==> src/rtl/srambank_pkg.sv <==
// rtl/srambank_pkg.sv - shared bank geometry and sequencer state type
package srambank_pkg;

  localparam int ADDR_W = 10;
  localparam int DATA_W = 34;
  localparam int DEPTH  = 1024;

  typedef enum logic {
    INIT = 1'b0,
    RUN  = 1'b1
  } state_t;

endpackage

==> src/rtl/rr_arb2.sv <==
// rtl/rr_arb2.sv - two-input round-robin grant; the pointer register lives in the parent
module rr_arb2 (
  input  logic [1:0] valid,
  input  logic       last,
  output logic [1:0] grant
);

  // On a tie the port that was not served last wins.
  always_comb begin
    grant = valid;
    if (valid == 2'b11) begin
      grant = last ? 2'b01 : 2'b10;
    end
  end

endmodule

==> src/rtl/srambank_arb2.sv <==
// rtl/srambank_arb2.sv - zero-fill sequencer and two-port round-robin front end for one SRAM bank
module srambank_arb2 #(
  parameter int                ADDR_W   = srambank_pkg::ADDR_W,
  parameter int                DATA_W   = srambank_pkg::DATA_W,
  parameter int                DEPTH    = srambank_pkg::DEPTH,
  parameter logic [DATA_W-1:0] INIT_VAL = '0
) (
  input  logic                  clk,
  input  logic                  reset,
  input  logic [1:0]            req_valid,
  output logic [1:0]            req_ready,
  input  logic [1:0]            req_write,
  input  logic [2*ADDR_W-1:0]   req_addr,
  input  logic [2*DATA_W-1:0]   req_wdata,
  output logic [1:0]            rsp_valid,
  output logic [DATA_W-1:0]     rsp_data,
  output logic                  init_done,
  output logic [ADDR_W-1:0]     bank_address,
  output logic [DATA_W-1:0]     bank_wd,
  output logic                  bank_banksel,
  output logic                  bank_read,
  output logic                  bank_write,
  input  logic [DATA_W-1:0]     bank_dataout
);

  import srambank_pkg::*;

  localparam logic [ADDR_W-1:0] LAST_ADDR = ADDR_W'(DEPTH - 1);

  state_t            state;
  state_t            state_nxt;
  logic [ADDR_W-1:0] fill_cnt;
  logic              last;
  logic              rd_pend;
  logic              rd_port;
  logic [1:0]        arb_grant;
  logic [1:0]        grant;
  logic              gsel;
  logic              acc;
  logic              acc_read;
  logic              acc_write;

  rr_arb2 u_arb (
    .valid (req_valid),
    .last  (last),
    .grant (arb_grant)
  );

  // Reset masks every client-visible output in the cycle it is asserted.
  assign grant     = (state == RUN && !reset) ? arb_grant : 2'b00;
  assign gsel      = grant[1];
  assign acc       = |grant;
  assign acc_write = acc && req_write[gsel];
  assign acc_read  = acc && !req_write[gsel];

  assign req_ready = grant;
  assign init_done = (state == RUN) && !reset;
  assign rsp_valid = (rd_pend && !reset) ? (rd_port ? 2'b10 : 2'b01) : 2'b00;
  assign rsp_data  = bank_dataout;

  always_comb begin
    state_nxt    = state;
    bank_banksel = 1'b0;
    bank_read    = 1'b0;
    bank_write   = 1'b0;
    bank_address = gsel ? req_addr[2*ADDR_W-1:ADDR_W] : req_addr[ADDR_W-1:0];
    bank_wd      = gsel ? req_wdata[2*DATA_W-1:DATA_W] : req_wdata[DATA_W-1:0];
    case (state)
      INIT: begin
        bank_banksel = 1'b1;
        bank_write   = 1'b1;
        bank_address = fill_cnt;
        bank_wd      = INIT_VAL;
        if (fill_cnt == LAST_ADDR) begin
          state_nxt = RUN;
        end
      end
      RUN: begin
        bank_banksel = acc;
        bank_read    = acc_read;
        bank_write   = acc_write;
      end
      default: state_nxt = INIT;
    endcase
    if (reset) begin
      bank_banksel = 1'b0;
      bank_read    = 1'b0;
      bank_write   = 1'b0;
    end
  end

  always_ff @(posedge clk) begin
    if (reset) begin
      state    <= INIT;
      fill_cnt <= '0;
      last     <= 1'b1;
      rd_pend  <= 1'b0;
      rd_port  <= 1'b0;
    end else begin
      state <= state_nxt;
      if (state == INIT) begin
        fill_cnt <= fill_cnt + ADDR_W'(1);
      end
      if (acc) begin
        last <= gsel;
      end
      rd_pend <= acc_read;
      if (acc_read) begin
        rd_port <= gsel;
      end
    end
  end

endmodule

==> config.mk <==
export PLATFORM = asap7
export DESIGN_NAME = srambank_arb2
export DESIGN_NICKNAME = d
export VERILOG_FILES = /design/src/rtl/srambank_pkg.sv /design/src/rtl/rr_arb2.sv /design/src/rtl/srambank_arb2.sv
export SDC_FILE = /design/constraint.sdc
export NUM_CORES = 1
export LEC_CHECK = 0
export ABC_CLOCK_PERIOD_IN_PS = 440
export BUFFER_PORTS_ARGS = -buffer_cell BUFx2_ASAP7_75t_R
export CAP_MARGIN = 15
export CELL_PAD_IN_SITES_DETAIL_PLACEMENT = 1
export CELL_PAD_IN_SITES_GLOBAL_PLACEMENT = 1
export CORE_UTILIZATION = 22
export CORNER = WC
export CTS_BUF_LIST = BUFx16f_ASAP7_75t_R
export CTS_CLUSTER_DIAMETER = 15
export DETAILED_ROUTE_END_ITERATION = 7
export PLACE_DENSITY = 0.78
export SYNTH_ARGS = -nofsm -noshare
export SYNTH_HDL_FRONTEND = slang
export SYNTH_HIERARCHICAL = 1
export SYNTH_MINIMUM_KEEP_SIZE = 0
export SYNTH_SLANG_ARGS = --single-unit
==> constraint.sdc <==
# times in ps, capacitances in fF
create_clock -name clk -period 440 [get_ports clk]
set_input_delay 88 -clock clk [delete_from_list [all_inputs] [get_ports clk]]
set_output_delay 88 -clock clk [all_outputs]
set_load 10 [all_outputs]
After elaboration in Yosys (flattened, before gate mapping)
Index checks and enable logic that the tools add are counted.
{ "word_totals": {"reg_bits": 14, "latchBits": 0, "ramBits": 0, "romBits": 0, "input_bits": 128, "elab_cells": 36, "mem_count": 0} }
{ "op_classes": {"add_sub_neg": 1, "mul": 0, "div_mod_pow": 0, "magnitude_cmp": 1, "n_eq_ne": 2, "n_shift": 0, "n_mux": 19, "bitwise": 1, "reduce_logical": 7} }
{ "op_table": {"columns": ["cell", "count"], "rows": [
  ["34-bit two-way mux", 2],
  ["10-bit two-way mux", 2],
  ["10-bit by 1-bit adder with 10-bit output, second input constant", 1],
  ["10-bit == test, second input constant", 1],
  ["2-bit two-way mux", 5],
  ["1-bit two-way mux", 8],
  ["1-bit logical AND", 4],
  ["1-bit case mux with 2 select lines", 2],
  ["2-bit == test, second input constant", 1],
  ["1-bit zero test", 2],
  ["1-bit by 2-bit less-than comparator with 1-bit output, second input constant", 1],
  ["2-bit OR reduction", 1],
  ["1-bit NOT", 1]
]} }

Depth between registers and ports, before layout
Gate-level depths: netlist (run 1).
{ "depth": {"ltp_word": 9, "mapped_depth": 7, "depth_no_buf": 5} }

Cells and area by module
Netlist (run 1), hierarchy kept.
{ "by_module_without_submodules": {"columns": ["module", "instances", "cells_each", "area_per_inst_um2"], "rows": [
  ["srambank_arb2", 1, 226, 22.599],
  ["rr_arb2", 1, 3, 0.277]
]} }

Worst setup path after synthesis (run 1)
Ideal clock, no wire load.
{ "synth_timing": {"path_kind": "input-to-output", "from": "in reset", "to": "out bank_wd[24]", "arrival_ps": 365.2, "slack_ps": -13.2, "path_stages": 7, "path_buffers": 3, "path_cell_list": "BUFx3 NOR2x2 NAND2x2 BUFx6f INVx3 BUFx6f AO21x1"} }
{ "synth_between": {"elab_chain_cells": 5} }
{ "synth_lines": {"columns": ["element", "line_no", "rtl"], "rows": [
  ["from (decl)", "srambank_arb2.sv:9", "input logic reset,"],
  ["1-bit zero test", "srambank_arb2.sv:50", "assign grant = (state == RUN && !reset) ? arb_grant : 2'b00;"],
  ["1-bit logical AND", "srambank_arb2.sv:50", null],
  ["2-bit two-way mux", "srambank_arb2.sv:50", null],
  ["net req_ready[1]", "srambank_arb2.sv:11", "output logic [1:0] req_ready,"],
  ["34-bit two-way mux", "srambank_arb2.sv:67", "bank_wd = gsel ? req_wdata[2*DATA_W-1:DATA_W] : req_wdata[DATA_W-1:0];"],
  ["34-bit two-way mux", "srambank_arb2.sv:68", "case (state)"],
  ["to (decl)", "srambank_arb2.sv:19", "output logic [DATA_W-1:0] bank_wd,"]
]} }
The timed path passes the listed nets, and every way through them passes these cells.

Worst setup path after layout (run 1)
{ "layout_timing": {"from": "reg last", "to": "out bank_wd[30]"} }
{ "layout_between": {"elab_chain_cells": 5} }
{ "layout_lines": {"columns": ["element", "line_no", "rtl"], "rows": [
  ["from (decl)", "srambank_arb2.sv:33", "logic last;"],
  ["from (signal assigned)", "srambank_arb2.sv:105", "last <= gsel;"],
  ["2-bit two-way mux", "rr_arb2.sv:12", "grant = last ? 2'b01 : 2'b10;"],
  ["2-bit two-way mux", "rr_arb2.sv:11", "if (valid == 2'b11) begin"],
  ["net arb_grant[1]", "srambank_arb2.sv:36", "logic [1:0] arb_grant;"],
  ["2-bit two-way mux", "srambank_arb2.sv:50", null],
  ["34-bit two-way mux", "srambank_arb2.sv:67", null],
  ["34-bit two-way mux", "srambank_arb2.sv:68", null]
]} }
The timed path passes the listed nets, and every way through them passes these cells.

==> flow_summary.yaml, run 1 <==
synthesis:
  ys_seq_area_frac: 0.178
  ys_ff_latch: 14
  synth_nets: 357
  synthDistinctLibCells: 29
  avgSynthCellArea_sq_um: 0.0999
  synthCells: 229
  yosysWarnings: 33
  syn_area_sq_um: 22.9
clock_tree:
  clk_pin_slew_ps: 13
  cts_buffers: 3
  clockBufferDepth: 2
  cts_tree: "built"
  clkSinkCount: 14
  root_buffer: "BUFx16f"
  cts_hold_buf: 0
  insertion_delay_ps: 50
  h-tree-depth: 1
sta:
  fmax_mhz: 2090
  min_period_over_period: 1.09
  skew_ps: 1.91
  slew_violations: 0
  finalWorstSetupSlack_ps: -38.7
  worstMarginPinSlew_ps: 84.8
  fin_crit_ps: 479
  slew_headroom: 0.735
  finalSetupViolCount: 47
  tns_ps: -1289
  rsz0062_at_grt: "true"
  hold_viol: 0
final_layout:
  drive_gt1_frac: 0.657
  fillers: 674
  layout_commonest_cell: "BUFx2"
  seqCellArea_sq_um: 4.08
  syn_to_final_growth_pct: 76.0
  multi_input_area_sq_um: 14.5
  mostFrequentLayoutCells: "BUFx2 (108), BUFx6f (56), AND3x1 (41)"
  finalInstanceArea_sq_um: 40.3
  antenna_cells: 0
  final_nets: 486
place:
  numPortBuffers: 145
  gp_congestion: 0.558
  hpwlAfterDp_um: 734
  placedInstanceArea_sq_um: 34.0
setup_path:
  cp_slowest_cell: "DFFHQNx1"
  crit_path_end: "bank_wd[30]"
  worstSetupPathType: "flip-flop to output port"
  worstPathArrival_ps: 391
  timing.rr.end: "fill_cnt[9]"
  crit-reg2reg-launch: "state"
  crit_path_cell_trace: "INVx1 -> AOI21x1 -> NAND2x2 -> BUFx3 -> AND3x1 -> AO21x1 -> BUFx6f"
  cp-start-kind: "flip-flop"
  end_kind: "output port"
  rrSetupSlack_ps: 57
  startpoint: "last"
  r2r_cells: 7
  path_max_fanout: 6
  critPathMaxStageDelay_ps: 78
  required_ps: 352
run:
  drv_cap: 0
min_path:
  hp-start: "req_write[1]"
  min_path_type: "input port to flip-flop"
  min_path_cells: 2
die:
  chipWidth_um: 12.2
  start_util: 0.226
  row_count: 37
  die_h_um: 12.2
  num_io_pins: 214
  dieArea_sq_um: 149
  core_area_sq_um: 101
routing:
  viasPerCell: 6.36
  finalWirelength_um: 976
  via_count: 2735
  drc_errors: 0
  drtPass1Iterations: 2
  drt_iter0_markers: 55
  wl_per_cell_um: 2.27
  detail-route-antenna-nets: 0
global_route:
  grt_pass1_wl_mm: 1.39
  grt_usage: 0.0729
  grt_max_degree: 23
  grt_overflow: 0
  grt_pass1_vias: 2726
pwr:
  power_density_nw_per_um2: 2580
  leakagePower_nw: 856
  ir_worst_vdd_uv: 1390
  p_total_mw: 0.104
run_status:
  violations: "setup timing"
  status: "complete, but fails checks"
## synthesized netlist by cell type, drive strengths merged
cell type / n / area share
AOI21: 3 / 0.015
NOR2: 3 / 0.014
INV: 19 / 0.039
BUF: 54 / 0.18
AO221: 1 / 0.0064
OA211: 2 / 0.010
AND2: 7 / 0.029
NAND2: 6 / 0.025
OAI21: 3 / 0.015
AO32: 9 / 0.046
DFFHQN: 14 / 0.18
OA21: 4 / 0.018
AND3: 41 / 0.16
XNOR2: 3 / 0.022
OR4: 3 / 0.014
OR2: 2 / 0.0076
OR3: 5 / 0.019
OR5: 5 / 0.027
AO21: 45 / 0.17
## sequential cells by signal (all words and copies together), names as in the netlist
signal,flops
fill_cnt,10
last,1
rd_pend,1
rd_port,1
state,1
## where the power goes
part | total [mW] | switching, mW | leakage (nW) | internal (mW)
logic | 0.0237 | 0.00959 | 798 | 0.0133
registers | 0.0311 | 0.000369 | 36.8 | 0.0307
clock network | 0.0494 | 0.0126 | 21.2 | 0.0368
## final cells by class
class,count,area share
clock buffer,3,0.0239
sequential,14,0.101
multi-input combinational,144,0.360
timing repair buffer,176,0.438
inverter,19,0.0228
tap,74,0.0536
## timing repair
action | in CTS | in global routing
pin swaps | 1 | 11
hold endpoints to repair | 0 | 0
cloned | 2 | 5
endpoints found under the setup margin | 48 | 48
setup buffers | 4 | 0
gates resized for setup | 133 | 31
## per-stage QoR
step / instances / hold slack, ps / util / setup WS [ps]
after floorplan: 229 / 82.2 / - / -13.2
after global placement: 416 / 104 / 0.335 / -8.90
after detailed placement: 416 / 104 / 0.335 / -13.2
after CTS: 425 / 65.8 / 0.383 / -36.4
after global routing: 430 / 67.2 / 0.397 / -57.0
final: 430 / 66.3 / 0.397 / -38.7
## routing by layer
metal / share of wire / vias to the layer above / routed length (um) / track usage
M1: - / 1024 / - / -
M2: 0.35 / 1369 / 345 / 0.156
M3: 0.43 / 208 / 415 / 0.134
M4: 0.13 / 126 / 127 / 0.0334
M5: 0.087 / 8 / 85 / 0.0343
M6: 0.0020 / 0 / 2 / 0.00296
M7: 0 / - / 0 / 0
## cells by family (layout without fill, tap and decap cells)
group / count (synthesis) / count (layout) / share of synthesized area
buf+inv: 73 / 198 / 0.224
simple gates: 72 / 74 / 0.293
compound gates: 67 / 67 / 0.283
flops: 14 / 14 / 0.178
xor+xnor: 3 / 3 / 0.0217
## worst max-delay path, delay by kind of cell (launching register included)
| family | cells | cell delay (ps) |
|---|---|---|
| DFF | 1 | 78 |
| and+or+nand+nor | 2 | 85 |
| buffers and inverters | 3 | 107 |
| AOI/OAI and AO/OA | 2 | 69 |
## worst min-delay path by stage
stage	endpoint
after floorplan	rd_pend
after global placement	state
after detailed placement	state
after CTS	rd_pend
after global routing	rd_pend
final	rd_pend
Power figures use the tool's default switching activity.
==> inputs of run 2 (changes only) <==
- ABC_CLOCK_PERIOD_IN_PS: 440 -> 510
- CAP_MARGIN: 15 -> unset
- clock period: 440 -> 510 ps (I/O delays scaled with it)
==> run 2 against run 1 <==
  * Critical endpoint is now bank_wd[3]
  * The flow now finishes without violations
  * Critical path depth did not move
  * Sequential share of layout area increased by 1.6 points
  * Sequential cell count unchanged
  * Routed wire length decreased by 12%
  * First-iteration DRC count is 87% higher
  * Die area did not move
  * Power down 14%
  * Highest routed layer unchanged
  * Cell area fell by 14%
  * Clock power is 12% lower
==> flow_summary.yaml, run 2 (synthesis results as in run 1) <==
run_status:
  status: "finished clean"
sta:
  hold_viol: 0
  finalSetupViolCount: 0
  fmax_mhz: 1990
  skew_ps: 1.47
  slew_violations: 0
  slew_headroom: 0.668
  min_period_over_period: 0.987
  rsz0062_at_grt: "true"
  tns_ps: 0
  fin_crit_ps: 503
  finalWorstSetupSlack_ps: 6.54
  whs_ps: 79.1
  worstMarginPinSlew_ps: 106
clock_tree:
  insertion_delay_ps: 50
  clockBufferDepth: 2
  clkSinkCount: 14
  clk_pin_slew_ps: 13
  cts_tree: "built"
  cts_hold_buf: 0
  h-tree-depth: 1
  cts_buffers: 3
  root_buffer: "BUFx16f"
global_route:
  grt_max_degree: 38
  grt_usage: 0.0660
  top_usage_layer: "M2"
  grt_util_m4: 0.0345
  grt_overflow: 0
  grt_pass1_vias: 2539
  grt_use_m3: 0.114
  grt_pass1_wl_mm: 1.28
  grt_use_m2: 0.143
final_layout:
  layout_commonest_cell: "BUFx2"
  mostFrequentLayoutCells: "BUFx2 (118), AO21x1 (45), AND3x1 (41)"
  final_util: 0.343
  fin_cells: 413
  antenna_cells: 0
  syn_to_final_growth_pct: 51.9
  finalInstanceArea_sq_um: 34.8
  largest_reg_flops: 10
  final_nets: 468
  largest_register: "fill_cnt"
  drive_gt1_frac: 0.558
routing:
  wl_m3_um: 334
  m4_length_um: 105
  drtPass1Iterations: 2
  detail-route-antenna-nets: 0
  wl_per_cell_um: 2.07
  viasPerCell: 6.22
  drt_iter0_markers: 103
  drt-m2-wl_um: 318
  drc_errors: 0
  finalWirelength_um: 855
  via_count: 2568
place:
  gp_congestion: 0.573
  pre_cts_slack_ps: 12.5
  placedInstanceArea_sq_um: 32.8
  hpwlAfterDp_um: 717
  numPortBuffers: 145
  dp.cells: 408
pwr:
  p_total_mw: 0.0891
  power_density_nw_per_um2: 2560
  leakagePower_nw: 593
  ir_worst_vdd_uv: 1310
setup_path:
  end_kind: "output port"
  rrSetupSlack_ps: 137
  crit_path_cell_trace: "INVx1 -> AOI21x1 -> NAND2x2 -> BUFx6f -> AND3x1 -> AO21x1 -> BUFx3"
  timing.rr.end: "rd_port"
  cp-start-kind: "flip-flop"
  worstPathArrival_ps: 401
  crit-reg2reg-launch: "last"
  critPathMaxStageDelay_ps: 83
  worstSetupPathType: "flip-flop to output port"
  required_ps: 408
  r2r_cells: 6
  cp_slowest_cell: "DFFHQNx1"
  path_max_fanout: 11
die:
  die_h_um: 12.2
  row_count: 37
  start_util: 0.226
  dieArea_sq_um: 149
  core_area_sq_um: 101
  num_io_pins: 214
  chipWidth_um: 12.2
min_path:
  holdPathEnd: "rd_pend"
  hp-start: "req_write[1]"
  min_path_cells: 2
  min_path_type: "input port to flip-flop"
run:
  drv_cap: 0
-- run 2: cell count changes in the layout (fill, tap and decap cells not counted), sizes merged --
cell	change
INV	+1
NAND2	-1
AND2	-1
BUF	-16
-- run 2: layout make-up --
| cell class | count | area (sq um) |
|---|---|---|
| clock buffers | 3 | 0.962 |
| clock inverters | 1 | 0.0583 |
| fillers | 692 | 66.7 |
| inverters | 19 | 0.904 |
| multi-input cells | 142 | 13.7 |
| flip-flops and latches | 14 | 4.08 |
| well taps | 74 | 2.16 |
| repair buffers | 160 | 12.9 |
-- run 2: layer usage --
metal | up-vias | part of all wire
M1 | 987 | -
M2 | 1227 | 0.37
M3 | 208 | 0.39
M4 | 128 | 0.12
M5 | 18 | 0.10
M6 | 0 | 0.011
M7 | - | 0
-- run 2: how the worst max path moves through the flow --
stage | from | slack (ps) | to
finish | last | 7 | bank_wd[3]
global route | last | -7 | bank_wd[3]
CTS | last | 0.03 | bank_wd[26]
detailed placement | req_valid[1] | 13 | bank_wd[12]
global placement | req_valid[1] | 16 | bank_wd[12]
floorplan | reset | 29 | bank_wd[24]
-- run 2: repair_timing --
item / CTS / global route
gates resized for setup: 7 / 42
setup buffers: 1 / 0
pin swaps: 1 / 0
endpoints found under the setup margin: 36 / 44
-- run 2: worst max-delay path, delay by kind of cell, from the launching register on --
kind / cells / cell delay, ps
buf+inv: 3 / 122
compound gates: 2 / 59
flops: 1 / 83
simple gates: 2 / 84
-- run 2: power breakdown --
group / switching, mW / internal (mW) / total [mW]
Clock: 0.0115 / 0.0321 / 0.0436
Sequential: 0.000555 / 0.0264 / 0.0270
Combinational: 0.00764 / 0.0103 / 0.0185
==> inputs of run 3 (changes only) <==
- MAX_ROUTING_LAYER: unset -> M5
==> run 3 against run 2 <==
  * Sequential power about the same
  * Hold slack better by 0.54 ps
  * Power about the same
  * Critical path depth unchanged
  * First-iteration DRC count down 40%
  * Via count up 0.82%
  * Maximum frequency up 0.28%
  * Cell count up 0.24%
  * Sequential cell count unchanged
  * Cell area up 3.3%
  * Sequential share of layout area down 0.38 points
  * Highest routed layer is now M5
  * Largest cell class is now buffers
  * Die area unchanged
==> flow_summary.yaml, run 3 (synthesis results as in run 1) <==
clock_tree:
  cts_buffers: 3
  clkSinkCount: 14
  root_buffer: "BUFx16f"
  clk_pin_slew_ps: 13
  cts_hold_buf: 0
  clockBufferDepth: 2
  cts_tree: "built"
  insertion_delay_ps: 49
  h-tree-depth: 1
final_layout:
  syn_to_final_growth_pct: 57.0
  final_nets: 469
  final_util: 0.354
  seqCellArea_sq_um: 4.08
  fin_cells: 414
  largest_reg_flops: 10
  antenna_cells: 0
  layout_commonest_cell: "BUFx2"
  drive_gt1_frac: 0.559
  mostFrequentLayoutCells: "BUFx2 (118), AO21x1 (45), AND3x1 (41)"
  fillers: 672
  finalInstanceArea_sq_um: 35.9
  largest_register: "fill_cnt"
  multi_input_area_sq_um: 13.7
place:
  hpwlAfterDp_um: 722
  dp.cells: 408
  pre_cts_slack_ps: 7.49
  placedInstanceArea_sq_um: 32.8
  gp_congestion: 0.619
  numPortBuffers: 145
die:
  die_h_um: 12.2
  row_count: 37
  num_io_pins: 214
  core_area_sq_um: 101
  chipWidth_um: 12.2
  start_util: 0.226
  dieArea_sq_um: 149
routing:
  detail-route-antenna-nets: 0
  drtPass1Iterations: 3
  drt_iter0_markers: 62
  finalWirelength_um: 864
  viasPerCell: 6.25
  wl_per_cell_um: 2.09
  via_count: 2589
  drc_errors: 0
global_route:
  grt_max_degree: 38
  grt_pass1_wl_mm: 1.29
  grt_pass1_vias: 2594
  grt_overflow: 0
  grt_usage: 0.0859
sta:
  fmax_mhz: 1990
  worstMarginPinSlew_ps: 90.5
  slew_violations: 0
  slew_headroom: 0.717
  whs_ps: 79.7
  min_period_over_period: 0.984
  rsz0062_at_grt: "true"
  hold_viol: 0
  fin_crit_ps: 502
  finalWorstSetupSlack_ps: 7.93
  skew_ps: 1.61
  finalSetupViolCount: 0
pwr:
  power_density_nw_per_um2: 2480
  leakagePower_nw: 659
  ir_worst_vdd_uv: 1540
setup_path:
  cp-start-kind: "flip-flop"
  path_max_fanout: 8
  end_kind: "output port"
  required_ps: 408
  worstPathArrival_ps: 400
  worstSetupPathType: "flip-flop to output port"
min_path:
  min_path_type: "input port to flip-flop"
run_status:
  status: "finished clean"
run:
  drv_cap: 0
-- run 3: area by class of cell --
type,instances,share of cell area
Timing Repair Buffer,161,0.390
Inverter,19,0.0256
Sequential cell,14,0.114
Tap cell,74,0.0601
Multi-Input combinational cell,142,0.382
Clock buffer,3,0.0268
Clock inverter,1,0.00162
-- run 3: repair_timing --
item / 4_1_cts / 5_1_grt
pin swaps: 1 / 2
gates cloned: 0 / 0
setup buffers: 2 / 0
resized for setup: 4 / 82
setup endpoints to repair: 36 / 45
-- run 3: worst paths after layout --
path         cells after the start     endpoint          from  slack (ps)
max                              7  bank_wd[25]          last           8
max reg2reg                      6      rd_port          last         139
min                              2      rd_pend  req_write[1]          80
min reg2reg                      2        state   fill_cnt[9]         104
-- run 3: stage by stage --
step	setup TNS (ps)	total power, mW
final	0	0.0891
after global routing	-207	0.0915
after CTS	0	0.0894
after detailed placement	0	0.0459
after global placement	0	0.0457
after floorplan	0	0.0508
-- run 3: metal layers --
| layer | GRT usage | vias to the layer above | routed length [um] |
|---|---|---|---|
| M1 | - | 989 | - |
| M2 | 0.148 | 1254 | 329 |
| M3 | 0.112 | 200 | 343 |
| M4 | 0.0356 | 146 | 101 |
| M5 | 0.0312 | 0 | 88 |
| M6 | - | 0 | 0 |
| M7 | - | - | 0 |
-- run 3: worst max-delay path, stage by stage, from the launching register on --
cell and delay, ps:
DFFHQNx1 82, INVx1 28, AOI21x1 29, NAND2x2 50
BUFx3 50, AND3x1 39, AO21x1 25, BUFx3 47
-- run 3: power by group --
part	total, mW	leakage [nW]	internal, mW	switching [mW]
combinational	0.0185	600	0.0103	0.00759
sequential	0.0270	36.8	0.0264	0.000542
clock	0.0436	21.9	0.0321	0.0115
total	0.0891	659	0.0688	0.0196
